## config.mk

```make
export PLATFORM = ihp-sg13g2
export DESIGN_NAME = vending_machine_multi_flat
export DESIGN_NICKNAME = d
export VERILOG_FILES = /design/src/rtl/vending_machine_multi_if.sv /design/src/rtl/vending_machine_multi.sv /design/src/flat_wrapper.sv
export SDC_FILE = /design/constraint.sdc
export NUM_CORES = 1
export LEC_CHECK = 0
export ABC_CLOCK_PERIOD_IN_PS = 1600
export BUFFER_PORTS_ARGS = -buffer_cell sg13g2_buf_2
export CAP_MARGIN = 20
export CORE_UTILIZATION = 40
export DETAILED_ROUTE_END_ITERATION = 7
export HOLD_SLACK_MARGIN = 0.03
export PLACE_DENSITY = 0.59
export SYNTH_ARGS = -nofsm -noshare
export SYNTH_HDL_FRONTEND = slang
export SYNTH_SLANG_ARGS = --single-unit
export TNS_END_PERCENT = 1
```

## constraint.sdc

```tcl
create_clock -name clock -period 1.6 [get_ports clock]
set_clock_uncertainty 0.05 [all_clocks]
set_input_delay 0.16 -clock clock [delete_from_list [all_inputs] [get_ports clock]]
set_output_delay 0.16 -clock clock [all_outputs]
set_load 0.01 [all_outputs]
```

## src/rtl/vending_machine_multi_if.sv

```systemverilog
// Bus between the coin acceptor front-end / purchase panel and the vending controller.
//   master: drives coin_in, sel, buy, cancel; observes the dispenser-side outputs.
//   slave : the controller; drives vend_valid, vend_id, change_pulse, coin_reject,
//           err_funds, err_sel, credit, busy.
interface vending_machine_multi_if #(
  parameter int unsigned SEL_W    = 2,
  parameter int unsigned CREDIT_W = 8
);
  logic [1:0]          coin_in;
  logic [SEL_W-1:0]    sel;
  logic                buy;
  logic                cancel;
  logic                vend_valid;
  logic [SEL_W-1:0]    vend_id;
  logic                change_pulse;
  logic                coin_reject;
  logic                err_funds;
  logic                err_sel;
  logic [CREDIT_W-1:0] credit;
  logic                busy;

  modport master (
    output coin_in, sel, buy, cancel,
    input  vend_valid, vend_id, change_pulse, coin_reject, err_funds, err_sel, credit, busy
  );

  modport slave (
    input  coin_in, sel, buy, cancel,
    output vend_valid, vend_id, change_pulse, coin_reject, err_funds, err_sel, credit, busy
  );
endinterface

```

## src/rtl/vending_machine_multi.sv

```systemverilog
// Multi-product coin vending controller.
// Collects coins into a saturating credit, vends one of NUM_PROD products on buy,
// pays change/refunds one CHANGE_UNIT coin per cycle, and auto-refunds after TIMEOUT
// idle cycles in COLLECT.
// Ports:
//   clock   - rising-edge clock
//   reset_n - asynchronous active-low reset
//   bus     - slave side of vending_machine_multi_if (coin/sel/buy/cancel in,
//             vend/change/error pulses, credit and busy out; all outputs registered)
module vending_machine_multi #(
  parameter int unsigned                  NUM_PROD    = 4,
  parameter int unsigned                  CREDIT_W    = 8,
  parameter logic [NUM_PROD*CREDIT_W-1:0] PRICES      = {8'd25, 8'd20, 8'd15, 8'd10},
  parameter int unsigned                  COIN1       = 5,
  parameter int unsigned                  COIN2       = 10,
  parameter int unsigned                  COIN3       = 20,
  parameter int unsigned                  CHANGE_UNIT = 5,
  parameter int unsigned                  MAX_CREDIT  = 50,
  parameter int unsigned                  TIMEOUT     = 200,
  localparam int unsigned                 SEL_W       = (NUM_PROD > 1) ? $clog2(NUM_PROD) : 1
) (
  input logic                    clock,
  input logic                    reset_n,
  vending_machine_multi_if.slave bus
);

  localparam int unsigned TMR_W = $clog2(TIMEOUT + 1);
  localparam logic [CREDIT_W:0]   MaxCredit = (CREDIT_W + 1)'(MAX_CREDIT);
  localparam logic [CREDIT_W-1:0] Unit      = CREDIT_W'(CHANGE_UNIT);
  localparam logic [TMR_W-1:0]    TmrLast   = TMR_W'(TIMEOUT - 1);

  typedef enum logic [1:0] {StIdle, StCollect, StVend, StChange} state_e;

  state_e              state_q, state_d;
  logic [CREDIT_W-1:0] credit_q, credit_d;
  logic [TMR_W-1:0]    tmr_q, tmr_d;
  logic [SEL_W-1:0]    vend_id_q, vend_id_d;
  logic                vend_q, vend_d;
  logic                change_q, change_d;
  logic                reject_q, reject_d;
  logic                efunds_q, efunds_d;
  logic                esel_q, esel_d;
  logic                busy_q, busy_d;

  logic                coin_present;
  logic [CREDIT_W:0]   coin_val;
  logic [CREDIT_W:0]   sum;
  logic [CREDIT_W-1:0] price;
  logic                sel_ok;

  always_comb begin
    coin_present = (bus.coin_in != 2'b00);
    case (bus.coin_in)
      2'b01:   coin_val = (CREDIT_W + 1)'(COIN1);
      2'b10:   coin_val = (CREDIT_W + 1)'(COIN2);
      2'b11:   coin_val = (CREDIT_W + 1)'(COIN3);
      default: coin_val = '0;
    endcase
    // One bit wider than credit so the ceiling check cannot wrap.
    sum = {1'b0, credit_q} + coin_val;
  end

  // Price lookup; out-of-range selects leave sel_ok low and price zero.
  always_comb begin
    price  = '0;
    sel_ok = 1'b0;
    for (int i = 0; i < int'(NUM_PROD); i++) begin
      if (bus.sel == SEL_W'(i)) begin
        price  = PRICES[i*CREDIT_W +: CREDIT_W];
        sel_ok = 1'b1;
      end
    end
  end

  always_comb begin
    state_d   = state_q;
    credit_d  = credit_q;
    tmr_d     = tmr_q;
    vend_id_d = vend_id_q;
    vend_d    = 1'b0;
    change_d  = 1'b0;
    reject_d  = 1'b0;
    efunds_d  = 1'b0;
    esel_d    = 1'b0;

    unique case (state_q)
      StIdle: begin
        if (bus.buy) begin
          // No credit yet, so any valid product is unaffordable.
          reject_d = coin_present;
          esel_d   = !sel_ok;
          efunds_d = sel_ok;
        end else if (coin_present) begin
          if (coin_val <= MaxCredit) begin
            credit_d = coin_val[CREDIT_W-1:0];
            tmr_d    = '0;
            state_d  = StCollect;
          end else begin
            reject_d = 1'b1;
          end
        end
      end
      StCollect: begin
        if (bus.cancel) begin
          reject_d = coin_present;
          state_d  = StChange;
        end else if (bus.buy) begin
          reject_d = coin_present;
          tmr_d    = '0;
          if (!sel_ok) begin
            esel_d = 1'b1;
          end else if (credit_q < price) begin
            efunds_d = 1'b1;
          end else begin
            credit_d  = credit_q - price;
            vend_id_d = bus.sel;
            vend_d    = 1'b1;
            state_d   = StVend;
          end
        end else if (coin_present && (sum <= MaxCredit)) begin
          credit_d = sum[CREDIT_W-1:0];
          tmr_d    = '0;
        end else begin
          reject_d = coin_present;
          if (tmr_q == TmrLast) begin
            state_d = StChange;
          end else begin
            tmr_d = tmr_q + 1'b1;
          end
        end
      end
      StVend, StChange: begin
        // The VEND cycle already pays the first change coin, so a purchase with
        // change shows its first change_pulse on the cycle after vend_valid.
        reject_d = coin_present;
        if (credit_q != '0) begin
          credit_d = credit_q - Unit;
          change_d = 1'b1;
          state_d  = StChange;
        end else begin
          state_d = StIdle;
        end
      end
      default: state_d = StIdle;
    endcase

    busy_d = (state_d == StVend) || (state_d == StChange);
  end

  always_ff @(posedge clock or negedge reset_n) begin
    if (!reset_n) begin
      state_q   <= StIdle;
      credit_q  <= '0;
      tmr_q     <= '0;
      vend_id_q <= '0;
      vend_q    <= 1'b0;
      change_q  <= 1'b0;
      reject_q  <= 1'b0;
      efunds_q  <= 1'b0;
      esel_q    <= 1'b0;
      busy_q    <= 1'b0;
    end else begin
      state_q   <= state_d;
      credit_q  <= credit_d;
      tmr_q     <= tmr_d;
      vend_id_q <= vend_id_d;
      vend_q    <= vend_d;
      change_q  <= change_d;
      reject_q  <= reject_d;
      efunds_q  <= efunds_d;
      esel_q    <= esel_d;
      busy_q    <= busy_d;
    end
  end

  assign bus.vend_valid   = vend_q;
  assign bus.vend_id      = vend_id_q;
  assign bus.change_pulse = change_q;
  assign bus.coin_reject  = reject_q;
  assign bus.err_funds    = efunds_q;
  assign bus.err_sel      = esel_q;
  assign bus.credit       = credit_q;
  assign bus.busy         = busy_q;

endmodule
```

## src/flat_wrapper.sv

```systemverilog
// flat-port wrapper written by rule: the top's interface ports become plain ports
module vending_machine_multi_flat 
#(
  parameter int unsigned                  NUM_PROD    = 4,
  parameter int unsigned                  CREDIT_W    = 8,
  parameter logic [NUM_PROD*CREDIT_W-1:0] PRICES      = {8'd25, 8'd20, 8'd15, 8'd10},
  parameter int unsigned                  COIN1       = 5,
  parameter int unsigned                  COIN2       = 10,
  parameter int unsigned                  COIN3       = 20,
  parameter int unsigned                  CHANGE_UNIT = 5,
  parameter int unsigned                  MAX_CREDIT  = 50,
  parameter int unsigned                  TIMEOUT     = 200,
  localparam int unsigned                 SEL_W       = (NUM_PROD > 1) ? $clog2(NUM_PROD) : 1
)
  (clock, reset_n, bus_coin_in, bus_sel, bus_buy, bus_cancel, bus_vend_valid, bus_vend_id, bus_change_pulse, bus_coin_reject, bus_err_funds, bus_err_sel, bus_credit, bus_busy);
  vending_machine_multi_if #(.CREDIT_W(CREDIT_W)) bus_i ();
  input logic clock;
  input logic reset_n;
  input wire logic [$bits(bus_i.coin_in)-1:0] bus_coin_in;
  input wire logic [$bits(bus_i.sel)-1:0] bus_sel;
  input wire logic [$bits(bus_i.buy)-1:0] bus_buy;
  input wire logic [$bits(bus_i.cancel)-1:0] bus_cancel;
  output wire logic [$bits(bus_i.vend_valid)-1:0] bus_vend_valid;
  output wire logic [$bits(bus_i.vend_id)-1:0] bus_vend_id;
  output wire logic [$bits(bus_i.change_pulse)-1:0] bus_change_pulse;
  output wire logic [$bits(bus_i.coin_reject)-1:0] bus_coin_reject;
  output wire logic [$bits(bus_i.err_funds)-1:0] bus_err_funds;
  output wire logic [$bits(bus_i.err_sel)-1:0] bus_err_sel;
  output wire logic [$bits(bus_i.credit)-1:0] bus_credit;
  output wire logic [$bits(bus_i.busy)-1:0] bus_busy;
  assign bus_i.coin_in = bus_coin_in;
  assign bus_i.sel = bus_sel;
  assign bus_i.buy = bus_buy;
  assign bus_i.cancel = bus_cancel;
  assign bus_vend_valid = bus_i.vend_valid;
  assign bus_vend_id = bus_i.vend_id;
  assign bus_change_pulse = bus_i.change_pulse;
  assign bus_coin_reject = bus_i.coin_reject;
  assign bus_err_funds = bus_i.err_funds;
  assign bus_err_sel = bus_i.err_sel;
  assign bus_credit = bus_i.credit;
  assign bus_busy = bus_i.busy;
  vending_machine_multi #(.NUM_PROD(NUM_PROD), .CREDIT_W(CREDIT_W), .PRICES(PRICES), .COIN1(COIN1), .COIN2(COIN2), .COIN3(COIN3), .CHANGE_UNIT(CHANGE_UNIT), .MAX_CREDIT(MAX_CREDIT), .TIMEOUT(TIMEOUT)) u_core (.clock(clock), .reset_n(reset_n), .bus(bus_i));
endmodule
```

==> results.tsv, run 1 <==
stage	metric	value	unit
outcome	status	completed	
timing	setup TNS	0	ns
route	DRT iter0 DRCs	142	
grt	largest net degree at the start of global routing	9	
clocking	CTS buffer count	5	
worst_setup_path	crit-path cells	buf_4, buf_8, nor2b_1, a221oi_1, buf_2, a21oi_2, a22oi_1, o21ai_1, buf_2, a21o_1, a21oi_1	
timing	Worst-Margin Slew	0.442	ns
timing	max frequency	658	MHz
clocking	Worst-Skew Late Latency	0.19	ns
route	Vias	2317	
timing	crit path time final	1.52	ns
worst_setup_path	CP max stage delay	0.22	ns
logic_synthesis	Syn Std Cell Area	3750	um2
pwr	total power	3.10	mW
finish	# nets final	374	
place	placed insts	349	
place	Setup WS pre-CTS	-0.0282	ns
timing	Setup-failing EPs final	0	
worst_setup_path	CP max FO	8	
logic_synthesis	YS warnings	1	
place	routability cong.	0.483	
finish	n_diodes	0	
floorplan	die area	17400	um2
grt	GRT Total Usage	6.55	%
route	drt drc	0	
clocking	Root Driver	buf_4	
worst_setup_path	arrival time at the worst endpoint	1.53	ns
logic_synthesis	main flop type after synthesis	dfrbpq_1	
clocking	CTS tree	built	
grt	Overflow after GRT	0	
timing	Final Cycle Share	94.9	%
floorplan	tapcell count	0	
finish	Finished Layout Cells	364	
worst_setup_path	CP Capture Type	flop	
timing	Slew headroom	82.4	%
flow_run	MaxCap Viol Count	0	
finish	Core Util, Final	48.0	%
logic_synthesis	post-synth net total	297	
route	routed length per instance	23.3	um
pwr	Pwr per Cell Area	708	nW/um2
pwr	Peak VDD IR	5.79	mV
grt	vias in the first global route	2245	
worst_setup_path	Required @ worst endpoint	1.61	ns
grt	number of antenna violations at the first check in global routing	0	
timing	Slew Viols, Final	0	
worst_setup_path	critical path class	reg2reg	
floorplan	I/O pin count	24	
timing	Hold Fails Final Rpt	0	
route	Post-DRT Antenna Nets	0	
finish	fillers	583	
grt	first-pass GRT wire length	13200	um
clocking	H-tree levels	2	
logic_synthesis	share of the synthesized area in the top cell type	31.3	%
clocking	Worst-path clk slew	0.04	ns
place	Detailed Place HPWL	6610	um
logic_synthesis	Seq/Total Area, Yosys	31.3	%
logic_synthesis	Synth top cells by count	40 x o21ai_1, 28 x a21oi_1, 24 x dfrbpq_1, 24 x nor2_1	
floorplan	Core Region	9120	um2
route	Routed Wire Length	8480	um
logic_synthesis	top cells by area, synth	dfrbpq_1 31%, o21ai_1 9.7%, a21oi_1 6.8%, nor2_1 4.6%, nand2_1 4.1%	
logic_synthesis	number of synthesized register bits	24	
timing	max-fanout violation count	0	
timing	final setup margin	0.0813	ns
floorplan	Chip Width	132	um
floorplan	Die Ht	132	um
logic_synthesis	area leader, netlist	dfrbpq_1	
place	instance area after placement	4160	um2
floorplan	Row Count	25	
logic_synthesis	most common cell in the netlist	o21ai_1	
clocking	CTS max path bufs	2	
logic_synthesis	Synth Instances	289	
floorplan	initial cell density of the core	41.2	%
logic_synthesis	synth unique cells	34	
timing	final hold slack	0.0832	ns
route	vias per cell	6.37	
hold_path	Min-Delay Path Class	in2reg	
finish	share of post-route cells with drive strength above 1	15.7	%
place	IO buf count	22	
worst_setup_path	crit path launch type	flop	
worst_setup_path	Slowest cell on crit path	dfrbpq_2	
clocking	Num Clock Sinks	24	
route	First-pass DRT Iterations	4	
pwr	leakage	310	nW
worst_setup_path	CP dominant cell by count	buf_2	
finish	P&R area growth vs syn	16.6	%
logic_synthesis	Avg Inst Size Synth	13.0	um2
finish	final instance area	4380	um2
[report_power, final]
part           total [mW]  internal, mW  switching, mW
combinational        1.61         0.716          0.889
sequential           1.25          1.09          0.160
clock               0.240         0.115          0.125
total                3.10          1.92           1.17
[timing repair]
item | CTS | global route
resized for setup | 2 | 13
endpoints found under the setup margin | 7 | 15
pin swaps | 2 | 10
setup buffers | 3 | 7
hold buffers | 0 | 0
[routing by layer]
metal | routed length (um) | global-route usage (%) | share of wire, % | vias to the layer above
Metal1 | - | - | - | 1188
Metal2 | 4370 | 16.6 | 52 | 1066
Metal3 | 3700 | 10.3 | 44 | 63
Metal4 | 405 | 0 | 4.8 | 0
Metal5 | 0 | 0 | 0 | -
[worst max-delay path, delay by kind of cell, from the launching register on]
kind	cells	cell delay [ns]
AND/OR/NAND/NOR	1	0.04
flip-flops	1	0.22
buffers and inverters	4	0.47
AO/OA/AOI/OAI	6	0.62
[logic make-up after synthesis]
group / synth area share, %
simple gates: 27.5
compound gates: 26.8
buf+inv: 9.91
flops: 31.3
xor+xnor: 2.32
mux: 1.98
other cells: 0.193
[path summary, 6_finish.rpt]
kind                                                  start  cells past startpoint                          endpoint  slack, ns
min reg2reg                     u_core.tmr_q[2]$_DFFE_PN0P_                      2       u_core.tmr_q[2]$_DFFE_PN0P_       0.27
min in group asynchronous                           reset_n                      1       u_core.tmr_q[0]$_DFFE_PN0P_       0.15
max                        u_core.bus.credit[3]$_DFFE_PN0P_                     11  u_core.bus.credit[5]$_DFFE_PN0P_       0.08
max reg2reg                u_core.bus.credit[3]$_DFFE_PN0P_                     11  u_core.bus.credit[5]$_DFFE_PN0P_       0.08
max in group asynchronous                           reset_n                      2  u_core.bus.credit[2]$_DFFE_PN0P_       1.05
min                                              bus_cancel                      2    u_core.bus.err_funds$_DFF_PN0_       0.08
[placed cells by master, fill, tap and decap left out, types with 2 or more instances in the layout]
cell / instances
or3_1: 2
inv_1: 21
nand3_1: 10
xnor2_1: 5
and2_1: 10
nor4_1: 5
and3_1: 4
o21ai_1: 40
nand2b_1: 10
nor2_1: 24
or2_2: 3
buf_1: 53
a21oi_1: 24
nand2_1: 21
dfrbpq_1: 20
a22oi_1: 12
a21oi_2: 4
nand4_1: 2
nor4_2: 3
a21o_1: 10
dfrbpq_2: 4
nor2b_1: 8
or2_1: 3
a221oi_1: 9
buf_4: 9
buf_2: 31
nor3_1: 6
mux2_1: 2
[registers in the layout (all words and copies together), names as in the netlist]
name                     flops
u_core.bus.coin_reject       1
u_core.bus.credit            8
u_core.tmr_q                 8
u_core.state_q               2
u_core.bus.change_pulse      1
u_core.bus.err_funds         1
u_core.bus.vend_valid        1
u_core.bus.vend_id           2
[cell type report]
cell class	instances	area [um2]	area share, %
Inverter	22	122	2.78
Sequential cell	24	1180	27.0
Clock buffer	5	72.6	1.66
Tie cell	1	7.26	0.166
Timing Repair Buffer	89	748	17.1
Multi-Input combinational cell	223	2240	51.3
Note: power is estimated with default switching activity, not from simulation.
==> run 2, diff against run 1 <==
Settings changed: CORE_UTILIZATION 40 to 30, PLACE_DENSITY 0.59 to 0.47.
==> run 2 against run 1 <==
  * Sequential power hardly changed
  * Flip-flop and latch count stayed put
  * Final cell count is 3.3% higher
  * Power is 1.9% higher
  * Fmax is 0.98% lower
  * Worst hold slack better by 0.016 ns
  * Via count is 0.86% lower
  * Utilization is 11 points lower
  * Non-clock buffer count is 12 higher
  * Critical path type unchanged
  * Largest power group unchanged
==> results.tsv, run 2 (synthesized netlist as in run 1, its figures left out) <==
stage	metric	value	unit
finish	area occupied by multi-input gates	2230	um2
pwr	leakage	495	nW
finish	register area	1180	um2
clocking	Num Clock Sinks	24	
place	Detailed Place HPWL	7290	um
pwr	Peak VDD IR	5.82	mV
route	routed length per instance	24.4	um
worst_setup_path	CP max FO	7	
timing	Setup-failing EPs final	0	
finish	fillers	834	
finish	final instance area	4500	um2
finish	n_diodes	0	
clocking	Worst-Skew Late Latency	0.20	ns
worst_setup_path	arrival time at the worst endpoint	1.56	ns
route	drt drc	0	
place	instance area after placement	4270	um2
timing	Hold Fails Final Rpt	0	
timing	crit path time final	1.53	ns
floorplan	die area	21600	um2
floorplan	I/O pin count	24	
pwr	Pwr per Cell Area	702	nW/um2
worst_setup_path	critical path class	reg2reg	
clocking	CTS max path bufs	2	
timing	Final Cycle Share	95.9	%
grt	Overflow after GRT	0	
grt	largest net degree at the start of global routing	9	
grt	GRT Total Usage	5.95	%
worst_setup_path	CP Capture Type	flop	
timing	Slew Viols, Final	0	
route	Post-DRT Antenna Nets	0	
grt	vias in the first global route	2339	
grt	number of antenna violations at the first check in global routing	0	
finish	P&R area growth vs syn	19.8	%
finish	Core Util, Final	36.8	%
route	First-pass DRT Iterations	4	
worst_setup_path	crit path launch type	flop	
floorplan	Chip Width	147	um
flow_run	MaxCap Viol Count	0	
clocking	Worst-path clk slew	0.05	ns
clocking	Root Driver	buf_4	
floorplan	Core Region	12200	um2
finish	# nets final	386	
grt	first-pass GRT wire length	14600	um
finish	most common cell after layout, fill and taps aside	buf_1	
clocking	CTS tree	built	
route	DRT iter0 DRCs	119	
floorplan	initial cell density of the core	30.8	%
worst_setup_path	Required @ worst endpoint	1.62	ns
timing	RSZ-0062 raised after global routing	true	
timing	setup TNS	0	ns
finish	share of post-route cells with drive strength above 1	14.9	%
timing	max-fanout violation count	0	
route	Vias	2297	
timing	Worst-Margin Slew	0.295	ns
route	vias per cell	6.11	
hold_path	Min-Delay Path Class	in2reg	
clocking	CTS buffer count	5	
clocking	H-tree levels	2	
floorplan	Row Count	29	
timing	Slew headroom	88.2	%
place	IO buf count	22	
timing	max frequency	652	MHz
floorplan	tapcell count	0	
route	Routed Wire Length	9190	um
outcome	status	completed	
place	routability cong.	0.481	
floorplan	Die Ht	147	um
finish	most frequent cells in the layout	65 x buf_1, 40 x o21ai_1, 28 x buf_2	
==> run 2: cell count changes in the layout (fill, tap and decap cells not counted) <==
cell / previous run / this run
buf_1: 53 / 65
buf_2: 31 / 28
buf_8: 1 / 4
nor4_1: 5 / 6
nor4_2: 3 / 2
==> run 2: what timing repair did <==
item | CTS | global route
resized for setup | 2 | 14
hold buffers | 0 | 0
endpoints found under the setup margin | 8 | 13
pin swaps | 0 | 9
setup buffers | 0 | 10
hold endpoints to repair | 0 | 0
==> run 2: final timing paths <==
check	cells past startpoint	end	slack (ns)	start
worst max-delay path	8	u_core.bus.credit[1]$_DFFE_PN0P_	0.07	u_core.bus.credit[2]$_DFFE_PN0P_
worst min-delay path	2	u_core.bus.err_funds$_DFF_PN0_	0.1	bus_cancel
worst max register to register	8	u_core.bus.credit[1]$_DFFE_PN0P_	0.07	u_core.bus.credit[2]$_DFFE_PN0P_
worst min register to register	2	u_core.tmr_q[2]$_DFFE_PN0P_	0.25	u_core.tmr_q[2]$_DFFE_PN0P_
max in group asynchronous	2	u_core.bus.coin_reject$_DFF_PN0_	1.03	reset_n
min in group asynchronous	1	u_core.bus.credit[1]$_DFFE_PN0P_	0.18	reset_n
==> run 2: area by class of cell <==
cell class / instances / share of cell area [%]
multi-input cells: 223 / 49.7
flip-flops and latches: 24 / 26.3
repair buffers: 101 / 19.5
inverters: 22 / 2.70
clock buffers: 5 / 1.61
tie cells: 1 / 0.161
==> run 2: power by group <==
group | switching [mW] | internal [mW] | total [mW]
combinational | 0.924 | 0.756 | 1.68
clock | 0.132 | 0.115 | 0.248
sequential | 0.137 | 1.09 | 1.23
total | 1.19 | 1.96 | 3.16
==> run 2: metal layers <==
metal,routed length [um],vias up,global-route usage [%]
Metal3,4340,55,9.98
Metal1,-,1212,-
Metal4,334,0,0.172
Metal2,4510,1030,14.2
Metal5,0,-,0
==> run 2: critical path, stage by stage, from the launching register on <==
cell	delay, ns
dfrbpq_2	0.22
nor4_2	0.18
a22oi_1	0.09
a21o_1	0.14
a221oi_1	0.26
o21ai_1	0.15
buf_2	0.14
nand2b_1	0.10
a22oi_1	0.08
==> run 2: stage by stage <==
stage	cells	setup WS, ns	power [mW]	hold WS [ns]
3_3_place_gp	361	-0.0645	2.82	0.242
6_report	376	0.0662	3.16	0.0997
4_1_cts	366	0.0151	3.06	0.0906
5_1_grt	376	-0.00375	3.41	0.0859
2_1_floorplan	289	0.221	2.25	0.192
3_5_place_dp	361	-0.0332	2.80	0.249
==> run 3, diff against run 2 <==
Settings changed: CORE_MARGIN from default to 25, SETUP_SLACK_MARGIN from default to 0.5.
==> run 3 against run 2 <==
  * Critical path type unchanged
  * Setup slack improved by 0.073 ns
  * Global-route usage fell by 1.0 points
  * Highest routed layer unchanged
  * Worst hold slack worse by 0.0021 ns
  * Largest power group unchanged
  * Power grew 2.3%
  * Critical path depth increased by 2
  * First-iteration DRC count grew 16%
  * Combinational power increased by 2%
  * Register-to-register slack better by 0.07 ns
==> results.tsv, run 3 (synthesized netlist as in run 1, its figures left out) <==
stage	metric	value	unit
timing	max frequency	684	MHz
floorplan	I/O pin count	24	
finish	fillers	837	
hold_path	Min-Delay Path Class	in2reg	
floorplan	Row Count	29	
outcome	status	completed	
route	First-pass DRT Iterations	4	
place	Detailed Place HPWL	7630	um
floorplan	Core Region	12200	um2
timing	Final Cycle Share	91.3	%
route	drt drc	0	
finish	most frequent cells in the layout	65 x buf_1, 40 x o21ai_1, 30 x buf_2	
clocking	CTS tree	built	
clocking	CTS buffer count	5	
place	IO buf count	22	
timing	Hold Fails Final Rpt	0	
pwr	Pwr per Cell Area	706	nW/um2
worst_setup_path	crit path launch type	flop	
grt	first-pass GRT wire length	15000	um
worst_setup_path	Required @ worst endpoint	1.63	ns
worst_setup_path	R2R cell count	10	
worst_setup_path	Worst setup endpoint	u_core.tmr_q[4]$_DFFE_PN0P_	
worst_setup_path	CP Capture Type	flop	
clocking	H-tree levels	2	
finish	n_diodes	0	
clocking	hold buffers post-CTS	0	
route	Routed Wire Length	9530	um
timing	setup TNS	0	ns
timing	Worst-Margin Slew	0.389	ns
worst_setup_path	critical path class	reg2reg	
clocking	Num Clock Sinks	24	
floorplan	Die Ht	162	um
grt	vias in the first global route	2447	
floorplan	die area	26200	um2
route	Vias	2360	
pwr	Peak VDD IR	6.44	mV
finish	Core Util, Final	37.4	%
worst_setup_path	CP max FO	8	
floorplan	Chip Width	162	um
timing	final setup margin	0.139	ns
route	DRT iter0 DRCs	138	
route	vias per cell	6.24	
clocking	Root Driver	buf_4	
pwr	total power	3.23	mW
timing	Slew Viols, Final	0	
clocking	Worst-path clk slew	0.05	ns
place	placed insts	352	
place	Setup WS pre-CTS	0.0401	ns
grt	Overflow after GRT	0	
worst_setup_path	r2r setup slk	0.14	ns
timing	RSZ-0062 raised after global routing	true	
route	routed length per instance	25.2	um
flow_run	MaxCap Viol Count	0	
clocking	Worst-Skew Late Latency	0.19	ns
finish	# nets final	385	
finish	Finished Layout Cells	378	
floorplan	initial cell density of the core	30.8	%
route	Post-DRT Antenna Nets	0	
timing	max-fanout violation count	0	
floorplan	tapcell count	0	
finish	share of post-route cells with drive strength above 1	16.4	%
timing	Slew headroom	84.5	%
place	routability cong.	0.509	
hold_path	Min-Delay Startpoint	bus_cancel	
pwr	leakage	490	nW
grt	number of antenna violations at the first check in global routing	0	
worst_setup_path	Reg-to-Reg End	u_core.tmr_q[4]$_DFFE_PN0P_	
timing	Setup-failing EPs final	0	
worst_setup_path	Worst setup startpoint	u_core.bus.credit[1]$_DFFE_PN0P_	
worst_setup_path	reg2reg start	u_core.bus.credit[1]$_DFFE_PN0P_	
grt	largest net degree at the start of global routing	9	
finish	most common cell after layout, fill and taps aside	buf_1	
clocking	CTS max path bufs	2	
worst_setup_path	arrival time at the worst endpoint	1.49	ns
grt	GRT Total Usage	4.94	%
timing	crit path time final	1.46	ns
finish	P&R area growth vs syn	21.7	%
-- run 3: changes by cell type in the layout (fill, tap and decap cells not counted) --
cell / previous run / this run
a21oi_1: 24 / 26
a21oi_2: 4 / 2
buf_2: 28 / 30
buf_4: 9 / 7
buf_8: 4 / 6
inv_1: 21 / 20
inv_2: 1 / 2
nand2_1: 21 / 20
nand2_2: 0 / 1
nor4_1: 6 / 2
nor4_2: 2 / 6
-- run 3: final cells by class --
| cell class | count | area [um2] | share of cell area [%] |
|---|---|---|---|
| sequential | 24 | 1180 | 25.9 |
| tie | 1 | 7.26 | 0.159 |
| inverter | 22 | 123 | 2.70 |
| timing repair buffer | 100 | 893 | 19.5 |
| multi-input combinational | 223 | 2270 | 49.7 |
| clock buffer | 8 | 94.3 | 2.06 |
-- run 3: worst max-delay path, stage by stage, from the launching register on --
cell      delay, ns
dfrbpq_2       0.25
buf_4          0.14
inv_2          0.04
o21ai_1        0.09
a21oi_1        0.10
a221oi_1       0.13
buf_2          0.13
or2_2          0.14
buf_1          0.09
o21ai_1        0.06
a21o_1         0.13
-- run 3: how the worst min path moves through the flow --
stage	endpoint	slack (ns)	cells past startpoint
4_1_cts	u_core.bus.err_funds$_DFF_PN0_	0.09	2
3_5_place_dp	u_core.tmr_q[2]$_DFFE_PN0P_	0.25	2
6_report	u_core.bus.err_funds$_DFF_PN0_	0.1	2
5_1_grt	u_core.bus.err_funds$_DFF_PN0_	0.09	2
2_1_floorplan	u_core.bus.err_funds$_DFF_PN0_	0.19	1
3_3_place_gp	u_core.tmr_q[2]$_DFFE_PN0P_	0.24	2
-- run 3: stage by stage --
stage	area [um2]	hold slack (ns)
after floorplan	3760	0.192
after global routing	4570	0.0868
after CTS	4530	0.0867
after detailed placement	4190	0.246
after global placement	4190	0.241
final	4570	0.0975
-- run 3: report_power, final --
| part | switching [mW] | internal (mW) | total (mW) |
|---|---|---|---|
| Sequential | 0.146 | 1.09 | 1.24 |
| Combinational | 0.929 | 0.790 | 1.72 |
| Clock | 0.135 | 0.136 | 0.271 |
| Total | 1.21 | 2.02 | 3.23 |
-- run 3: timing repair --
action	CTS	global route
resized for setup	17	2
pin swaps	11	7
setup buffers	15	3
endpoints found under the setup margin	23	25
-- run 3: layer usage --
metal,vias to the layer above,global-route usage (%),wire length [um]
Metal1,1217,-,-
Metal2,1080,12.1,4860
Metal4,0,0.380,424
Metal3,63,7.80,4250
Metal5,-,0,0
